`config.mk`:
```
export PLATFORM = ihp-sg13g2
export DESIGN_NAME = fetch_unit_pipeline
export DESIGN_NICKNAME = d
export VERILOG_FILES = /design/src/rtl/fetch_unit_pipeline.sv
export SDC_FILE = /design/constraint.sdc
export NUM_CORES = 1
export LEC_CHECK = 0
export BUFFER_PORTS_ARGS = -buffer_cell sg13g2_buf_4
export CORE_MARGIN = 20
export CORE_UTILIZATION = 45
export DETAILED_ROUTE_END_ITERATION = 16
export GPL_TIMING_DRIVEN = 0
export PLACE_DENSITY = 0.72
export SYNTH_ARGS = -nofsm -noshare
export SYNTH_HDL_FRONTEND = slang
export SYNTH_SLANG_ARGS = --single-unit
```
`constraint.sdc`:
```
create_clock -name clk -period 4.8 [get_ports clk]
set_input_delay 0.48 -clock clk [delete_from_list [all_inputs] [get_ports clk]]
set_output_delay 0.48 -clock clk [all_outputs]
set_load 0.005 [all_outputs]
```
`src/rtl/fetch_unit_pipeline.sv`:
```
// Instruction fetch stage: issues in-order word requests to instruction memory and
// buffers up to two {pc, instr} pairs for Decode, with redirect, flush and halt support.
module fetch_unit_pipeline #(
   parameter logic [15:0] RESET_PC = 16'h0000
) (
   input  logic        clk,
   input  logic        rst,
   input  logic        pc_load,
   input  logic [15:0] pc_offset,
   input  logic [15:0] ex_pc,
   input  logic        flush_pipeline,
   input  logic        cpu_halt,
   output logic        imem_req,
   output logic [15:0] imem_addr,
   input  logic        imem_gnt,
   input  logic        imem_rvalid,
   input  logic [15:0] imem_rdata,
   output logic        if_valid,
   output logic [15:0] if_instr,
   output logic [15:0] if_pc,
   input  logic        id_ready
);

   logic [15:0] fetch_pc_reg;

   logic [15:0] fifo_pc_reg    [2];
   logic [15:0] fifo_instr_reg [2];
   logic        fifo_rd_reg;
   logic        fifo_wr_reg;
   logic [1:0]  fifo_cnt_reg;

   logic [15:0] infl_pc_reg [2];
   logic        infl_rd_reg;
   logic        infl_wr_reg;
   logic [1:0]  infl_cnt_reg;

   logic [1:0]  drop_cnt_reg;

   logic        pop;
   logic        push;
   logic        grant;
   logic        rsp_drop;
   logic [2:0]  credit_used;
   logic [2:0]  pending_total;
   logic [15:0] redirect_pc;

   assign pop = (fifo_cnt_reg != 2'd0) && id_ready && !rst;

   // A slot freed by this cycle's pop is reusable now, which is what sustains
   // one instruction per cycle at single-cycle memory latency.
   assign credit_used = {1'b0, infl_cnt_reg} + {1'b0, fifo_cnt_reg} - {2'b00, pop};

   assign imem_req = !rst && (credit_used < 3'd2) && !cpu_halt && !pc_load
                     && !flush_pipeline && (drop_cnt_reg == 2'd0);
   assign grant    = imem_req && imem_gnt;

   assign rsp_drop = imem_rvalid && (drop_cnt_reg != 2'd0);
   assign push     = imem_rvalid && (drop_cnt_reg == 2'd0) && (infl_cnt_reg != 2'd0);

   assign pending_total = {1'b0, drop_cnt_reg} + {1'b0, infl_cnt_reg};
   assign redirect_pc   = ex_pc + pc_offset;

   assign imem_addr = rst ? RESET_PC : fetch_pc_reg;
   assign if_valid  = !rst && (fifo_cnt_reg != 2'd0);
   assign if_instr  = rst ? 16'h0000 : fifo_instr_reg[fifo_rd_reg];
   assign if_pc     = rst ? 16'h0000 : fifo_pc_reg[fifo_rd_reg];

   always_ff @(posedge clk) begin
      if (rst) begin
         fetch_pc_reg <= RESET_PC;
         fifo_rd_reg  <= 1'b0;
         fifo_wr_reg  <= 1'b0;
         fifo_cnt_reg <= 2'd0;
         infl_rd_reg  <= 1'b0;
         infl_wr_reg  <= 1'b0;
         infl_cnt_reg <= 2'd0;
         drop_cnt_reg <= 2'd0;
      end else if (flush_pipeline) begin
         if (pc_load) begin
            fetch_pc_reg <= redirect_pc;
         end
         fifo_rd_reg  <= 1'b0;
         fifo_wr_reg  <= 1'b0;
         fifo_cnt_reg <= 2'd0;
         infl_rd_reg  <= 1'b0;
         infl_wr_reg  <= 1'b0;
         infl_cnt_reg <= 2'd0;
         // Responses return in order, so one arriving now retires the oldest pending request.
         drop_cnt_reg <= 2'(pending_total - {2'b00, imem_rvalid && (pending_total != 3'd0)});
      end else begin
         if (pc_load) begin
            fetch_pc_reg <= redirect_pc;
         end else if (grant) begin
            fetch_pc_reg <= fetch_pc_reg + 16'd1;
         end
         if (push) begin
            fifo_wr_reg <= ~fifo_wr_reg;
            infl_rd_reg <= ~infl_rd_reg;
         end
         if (pop) begin
            fifo_rd_reg <= ~fifo_rd_reg;
         end
         if (grant) begin
            infl_wr_reg <= ~infl_wr_reg;
         end
         fifo_cnt_reg <= fifo_cnt_reg + {1'b0, push} - {1'b0, pop};
         infl_cnt_reg <= infl_cnt_reg + {1'b0, grant} - {1'b0, push};
         if (rsp_drop) begin
            drop_cnt_reg <= drop_cnt_reg - 2'd1;
         end
      end
   end

   genvar gi;
   generate
      for (gi = 0; gi < 2; gi++) begin : g_entry
         always_ff @(posedge clk) begin
            if (rst) begin
               fifo_pc_reg[gi]    <= 16'h0000;
               fifo_instr_reg[gi] <= 16'h0000;
            end else if (!flush_pipeline && push && (fifo_wr_reg == 1'(gi))) begin
               fifo_pc_reg[gi]    <= infl_pc_reg[infl_rd_reg];
               fifo_instr_reg[gi] <= imem_rdata;
            end
         end

         always_ff @(posedge clk) begin
            if (rst) begin
               infl_pc_reg[gi] <= 16'h0000;
            end else if (grant && (infl_wr_reg == 1'(gi))) begin
               infl_pc_reg[gi] <= fetch_pc_reg;
            end
         end
      end
   endgenerate

endmodule

```
==> metrics, run 1 <==
share of layout cells above drive strength 1=0.147; Placement Setup Slack=between 2 and 2.5 ns; mean routed wirelength per cell=25.0 um; number of hold buffers added after CTS=0; setup_tns=0 ns; CP Capture Type=output pin; status=complete, but fails checks; H-tree depth=5; critical path data required time=4.32 ns; max-cap viol count=0; PwrDens=roughly 170 nW/um^2; Compound-Gate Fraction of Synth Area=0.155; CP max FO=8; synth unique cells=34; Seq/Total Area, Yosys=0.458; Clock Tree Root=buf_8; DR DRC count=0; Die H=approximately 210 um; critical path class=input port to output pin; Vias/cell=approximately 5.6; CTS clk-pin slew, worst paths=about 0.02 ns; Core ar.=around 29000 sq um; Hold Slack=approximately 0.28 ns; mux share of post-synthesis cell area=0.0191; initial antenna violation count=0; CP Data Arrival Time=2.01 ns; Row Count=44; Setup violations, final=0; Synth Instances=a little under 900; fin. max-slew vios=0; period utilization=0.519; Crit path top cell by count=buf_1; clk sinks=124; number of nets with antenna violations after routing=0; Worst path max stage delay=0.27 ns; Post-CTS Setup Inserts=0; Starting Density=0.465; largest family of logic cells by synthesized area=simple AND/OR/NAND/NOR gates; GPL Wtd Cong=0.547; flops & latches, synth=124; Pwr Total=between 2 and 3 mW; CTS tree=done; Avg Synthesized Cell Area=14.8 sq um; vias in the first global route=between 7000 and 8000; CP cell instances=buf_2, buf_1, buf_1, buf_1, buf_1, buf_1, buf_1, nor2b_1, buf_4; pins over their fanout limit=1; Area Growth Syn to Fin=32.1%; final core utilization=0.615; Worst slew margin=0.892; Final Hold Violating Endpoints=0; Total Wirelength=roughly 31000 um; simple-gate portion of the synthesized area=0.270; Final Critical Period=2.49 ns; hpwl dp=24100 um; Worst path slowest cell=buf_1; via count=6893; RSZ-0062 raised after global routing=false; leakage=roughly 790 nW; Setup crit start kind=input port; IO buf count=a little under 100; Slew @ Worst Pin=0.271 ns; DIE AREA=44800 sq um; # Taps=0; ANT cells=0; failing checks=fanout limit; clk_skew=around 0.011 ns; Max Freq=approximately 400 MHz; grt total ovfl=0; clock buffer depth=3; drt first pass iters=5; initial detailed-routing violation count=~350; largest net degree at the start of global routing=17; nets=1281; Tot GR Track Use=0.0918; Tightest Hold Check Type=input port to flip-flop; Post-Syn Area=between 10000 and 15000 sq um; Skew-Pair Late Insertion Delay=0.37 ns; post-cts repair resize count=0; die width=around 210 um; Peak supply drop=just over 4 mV; Ports=around 110; XOR/XNOR Fraction of Synth Area=0.0383; post-route setup slack=roughly 2.3 ns; first-pass GRT wire length=between 40000 and 50000 um; Inserted Clock Buffers=49; yosys warns=1
==> cell type report <==
type	count	area (sq um)
tie cells	124	900
clock buffers	49	1500
flip-flops and latches	124	6070
plain buffers	81	713
inverters	12	65.3
clock inverters	4	21.8
fillers	1530	11000
multi-input cells	677	6400
repair buffers	156	1840
==> worst max-delay path, delay by kind of cell <==
kind | cells | cell delay [ns]
buf+inv | 8 | 1.45
simple gates | 1 | 0.09
==> cell usage in the layout, fill, tap and decap left out, types with 4 or more instances in the layout <==
| master | Yosys | final |
|---|---|---|
| xnor2_1 | 27 | 27 |
| buf_1 | 56 | 114 |
| nor2b_1 | 41 | 41 |
| nand2b_1 | 122 | 122 |
| xor2_1 | 8 | 8 |
| a21oi_1 | 76 | 76 |
| nand3_1 | 10 | 10 |
| a221oi_1 | 9 | 9 |
| and2_1 | 12 | 12 |
| tiehi | 1 | 124 |
| nor2_1 | 56 | 56 |
| buf_8 | 4 | 37 |
| dfrbpq_1 | 124 | 124 |
| or2_1 | 10 | 10 |
| o21ai_1 | 114 | 114 |
| buf_16 | 0 | 16 |
| buf_4 | 4 | 102 |
| mux2_1 | 14 | 14 |
| nand2_1 | 103 | 103 |
| buf_2 | 17 | 17 |
| a21o_1 | 4 | 4 |
| nand3b_1 | 22 | 22 |
| nor3_1 | 15 | 15 |
| a22oi_1 | 14 | 14 |
| inv_1 | 12 | 16 |
==> synth_stat cells <==
master | number | area share
dfrbpq_1 | 124 | 0.46
nand2b_1 | 122 | 0.083
o21ai_1 | 114 | 0.078
nand2_1 | 103 | 0.056
a21oi_1 | 76 | 0.052
buf_1 | 56 | 0.031
nor2_1 | 56 | 0.031
nor2b_1 | 41 | 0.028
xnor2_1 | 27 | 0.030
nand3b_1 | 22 | 0.021
buf_2 | 17 | 0.012
nor3_1 | 15 | 0.010
a22oi_1 | 14 | 0.011
mux2_1 | 14 | 0.019
and2_1 | 12 | 0.0082
inv_1 | 12 | 0.0049
nand3_1 | 10 | 0.0068
or2_1 | 10 | 0.0068
a221oi_1 | 9 | 0.0098
xor2_1 | 8 | 0.0088
a21o_1 | 4 | 0.0038
buf_4 | 4 | 0.0044
buf_8 | 4 | 0.0071
nand4_1 | 3 | 0.0025
nor2_2 | 3 | 0.0025
nor4_1 | 3 | 0.0025
or3_1 | 3 | 0.0029
and3_2 | 2 | 0.0019
and4_1 | 2 | 0.0022
and2_2 | 1 | 0.00082
and3_1 | 1 | 0.00096
and4_2 | 1 | 0.0012
nor3_2 | 1 | 0.0012
tiehi | 1 | 0.00055
==> metrics by stage <==
stage / area (sq um) / cells
final: 17500 / 1227
after global routing: 17500 / 1227
after CTS: 17500 / 1227
after detailed placement: 16000 / 1174
after global placement: 15600 / 1116
after floorplan: 14200 / 1018
==> worst paths after layout <==
kind	startpoint	endpoint	slack (ns)	depth (start not counted)
worst max-delay path	rst	imem_addr[15]	2.31	9
worst min-delay path	imem_rdata[1]	fifo_instr_reg[0][1]	0.28	3
worst max register to register	drop_cnt_reg[1]	infl_pc_reg[0][2]	2.75	13
worst min register to register	infl_pc_reg[0][7]	infl_pc_reg[0][7]	0.29	2
==> cell families after synthesis <==
| family | after synthesis |
|---|---|
| xor gates and xnor gates | 35 |
| DFF | 124 |
| and+or+nand+nor | 411 |
| AOI/OAI and AO/OA | 217 |
| muxes | 14 |
| buffers and inverters | 93 |
| other | 1 |
==> metal layers <==
metal | vias to the layer above | wire (um) | global-route usage
Metal5 | - | 0 | 0
Metal4 | 0 | 1060 | 0.00158
Metal3 | 160 | 14200 | 0.152
Metal2 | 3094 | 15500 | 0.221
Metal1 | 3639 | - | -
==> power breakdown <==
part | total, mW | switching, mW | internal, mW
combinational | 0.188 | 0.0986 | 0.0893
clock | 1.38 | 0.392 | 0.988
sequential | 1.43 | 0.00800 | 1.42
total | 3.00 | 0.498 | 2.50
(Power assumes the default switching activity.)
==> run 2: changes to the inputs <==
--- a/config.mk
+++ b/config.mk
@@ -5,12 +5,13 @@
 export SDC_FILE = /design/constraint.sdc
 export NUM_CORES = 1
 export LEC_CHECK = 0
+export ABC_AREA = 1
 export BUFFER_PORTS_ARGS = -buffer_cell sg13g2_buf_4
 export CORE_MARGIN = 20
 export CORE_UTILIZATION = 45
 export DETAILED_ROUTE_END_ITERATION = 16
 export GPL_TIMING_DRIVEN = 0
-export PLACE_DENSITY = 0.72
+export PLACE_DENSITY = 0.75
 export SYNTH_ARGS = -nofsm -noshare
 export SYNTH_HDL_FRONTEND = slang
 export SYNTH_SLANG_ARGS = --single-unit
==> constraint.sdc (replaced) <==
create_clock -name clk -period 2.24 [get_ports clk]
set_input_delay 0.224 -clock clk [delete_from_list [all_inputs] [get_ports clk]]
set_output_delay 0.224 -clock clk [all_outputs]
set_load 0.005 [all_outputs]
==> run 2 against run 1 <==
  * Clock power grew 110%
  * Cell area shrank 7.5%
  * Cell count shrank 7.0%
  * Highest routed layer unchanged
  * Worst setup slack lost 2.1 ns
  * Synthesized cell count shrank 7.6%
  * Critical endpoint is now fetch_pc_reg[11]
  * Routed wire length shrank 23%
  * Global-route usage shrank 1.4 points
  * The run still ends with fanout limit unresolved
==> metrics, run 2 <==
mean routed wirelength per cell=a little over 20 um; Net Sw Frac=0.165; drt first pass iters=4; Metal2 WL=12900 um; Setup crit start kind=flip-flop; post-synth top area cell=dfrbpq_1; Comb pwr share=0.055; Synth top area share=0.505; Tot GR Track Use=0.0776; CTS clk-pin slew, worst paths=~0.020 ns; FF-to-FF End=fetch_pc_reg[11]; Starting Density=0.464; Die H=between 200 and 250 um; hold_sp=imem_rdata[12]; Total Wirelength=around 24000 um; Hold EP=fifo_instr_reg[1][12]; DIE AREA=between 40000 and 50000 sq um; failing checks=fanout limit; first-pass GRT wire length=between 30000 and 40000 um; Hold Slack=between 0.05 and 0.06 ns; reg2reg path depth=15; GPL Wtd Cong=0.553; Layout Cells excl Fill=about 1100; pins over their fanout limit=1; DR DRC count=0; Worst R2R Setup Slack=between 0.15 and 0.2 ns; Inserted Clock Buffers=49; largest cells by area after synthesis=dfrbpq_1 50%, o21ai_1 11%, nand2_1 9.1%; Placed Cells=about 1100; Top Layer Used=Metal4; number of nets with antenna violations after routing=0; Ports=about 110; Core ar.=between 20000 and 30000 sq um; Setup violations, final=0; ys flop type=dfrbpq_1; Metal4 wire length=roughly 250 um; share of layout cells above drive strength 1=0.180; leakage=roughly 710 nW; cell with the most instances after synthesis=nand2_1; Synth Instances=roughly 830; Max Freq=between 400 and 500 MHz; CP Capture Type=flip-flop; CP Data Arrival Time=~2.3 ns; initial antenna violation count=0; max-cap viol count=0; most frequent cells in the layout=148 x nand2_1, 147 x o21ai_1, 124 x dfrbpq_1, 124 x tiehi, 115 x inv_1; Clock Tree Root=buf_8; status=complete, but fails checks; Seq pwr share=0.481; Seq/Total Area, Yosys=0.505; CTS tree=done; clk_skew=around 0.01 ns; die width=around 200 um; P_int=between 5 and 6 mW; largest net degree at the start of global routing=17; PwrDens=around 390 nW/um^2; vias in the first global route=6136; yosys warns=1; Peak supply drop=14.3 mV; period utilization=0.920; Metal3 wire len=10500 um; grt total ovfl=0; Vias/cell=a little over 5; Post-Syn Area=between 10000 and 15000 sq um; Worst slew margin=0.890; most common cell after layout, fill and taps aside=nand2_1; Net Switching=between 1 and 1.5 mW; Avg Synthesized Cell Area=about 15 sq um; synth unique cells=28; most frequent cells after synthesis=151 x nand2_1, 147 x o21ai_1, 124 x dfrbpq_1; CP max FO=8; fin. max-slew vios=0; Clk pwr share=0.464; ANT cells=0; initial detailed-routing violation count=approximately 290; Min-Delay Path Depth=3; critical path data required time=roughly 2.5 ns; Row Count=42; Final Hold Violating Endpoints=0; Area Growth Syn to Fin=34.8%; H-tree depth=5; Final Critical Period=between 2 and 2.5 ns; Skew-Pair Late Insertion Delay=between 0.3 and 0.4 ns; reg-to-reg startpoint=fifo_cnt_reg[1]; hpwl dp=between 15000 and 20000 um; IO buf count=103; clock buffer depth=3; nets=~1200; # Taps=0; Slew @ Worst Pin=0.275 ns; flops & latches, synth=approximately 120; via count=~6000; clk sinks=124; Tightest Hold Check Type=input port to flip-flop; critical path class=flip-flop to flip-flop
[run 2: per-stage QoR]
stage	worst slack (ns)	util	power (mW)	cell area (sq um)	setup TNS, ns
after floorplan	0.439	-	3.28	12900	0
after global placement	0.121	0.557	3.41	14400	0
after detailed placement	-0.130	0.566	3.42	14700	-0.990
after CTS	0.0392	0.625	6.37	16200	0
after global routing	-0.00207	0.626	6.52	16200	-0.00212
final	0.180	0.626	6.35	16200	0
[run 2: timing repair]
action / in CTS / in global routing
gates resized for setup: 0 / 5
setup endpoints to repair: 0 / 54
hold buffers: 0 / 0
setup buffers: 0 / 1
[run 2: cell type report]
cell class,instances,area (sq um)
multi-input cells,543,4980
plain buffers,40,323
flip-flops and latches,124,6070
tie cells,124,900
repair buffers,138,1750
inverters,119,662
clock inverters,4,21.8
fillers,1384,9690
clock buffers,49,1500
[run 2: metal layers]
layer / vias to the layer above / track usage
Metal5: - / 0
Metal4: 0 / 0
Metal3: 63 / 0.125
Metal2: 2548 / 0.193
Metal1: 3275 / -
[run 2: worst max-delay path, cell delays in order, from the launching register on]
cell and delay, ns:
dfrbpq_1 0.19, inv_1 0.07, a21oi_1 0.14, nand2_2 0.12, inv_2 0.07, nand2_1 0.07
a21o_1 0.13, xnor2_1 0.10, a221oi_1 0.21, nand2_2 0.14, inv_1 0.09, nor2_1 0.04
buf_2 0.12, buf_4 0.10, buf_1 0.15, a221oi_1 0.18
[run 2: power by group through the flow]
stage | Clock, mW | Sequential (mW) | Combinational (mW)
CTS | 2.97 | 3.05 | 0.346
detailed placement | 0 | 3.08 | 0.345
finish | 2.95 | 3.05 | 0.349
global placement | 0 | 3.07 | 0.332
global route | 3.08 | 3.05 | 0.392
floorplan | 0 | 3.07 | 0.208
[run 2: kinds of logic (layout without fill, tap and decap cells)]
kind of cell	count (synthesis)	in the layout	share of synthesized area
compound gates	225	225	0.176
xor+xnor	21	21	0.0253
buf+inv	159	350	0.0819
mux	16	16	0.0241
simple gates	281	281	0.187
other cells	1	124	0.000603
flops	124	124	0.505
[run 2: worst max-delay path by stage]
stage | start | to | slack, ns | cells after the start
after floorplan | ex_pc[0] | fetch_pc_reg[15] | 0.44 | 24
after global placement | rst | fifo_pc_reg[0][10] | 0.12 | 11
after detailed placement | rst | fifo_pc_reg[0][13] | -0.13 | 14
after CTS | infl_cnt_reg[0] | fifo_pc_reg[1][9] | 0.04 | 12
after global routing | fifo_cnt_reg[1] | fetch_pc_reg[8] | -0.002 | 15
final | fifo_cnt_reg[1] | fetch_pc_reg[11] | 0.18 | 15
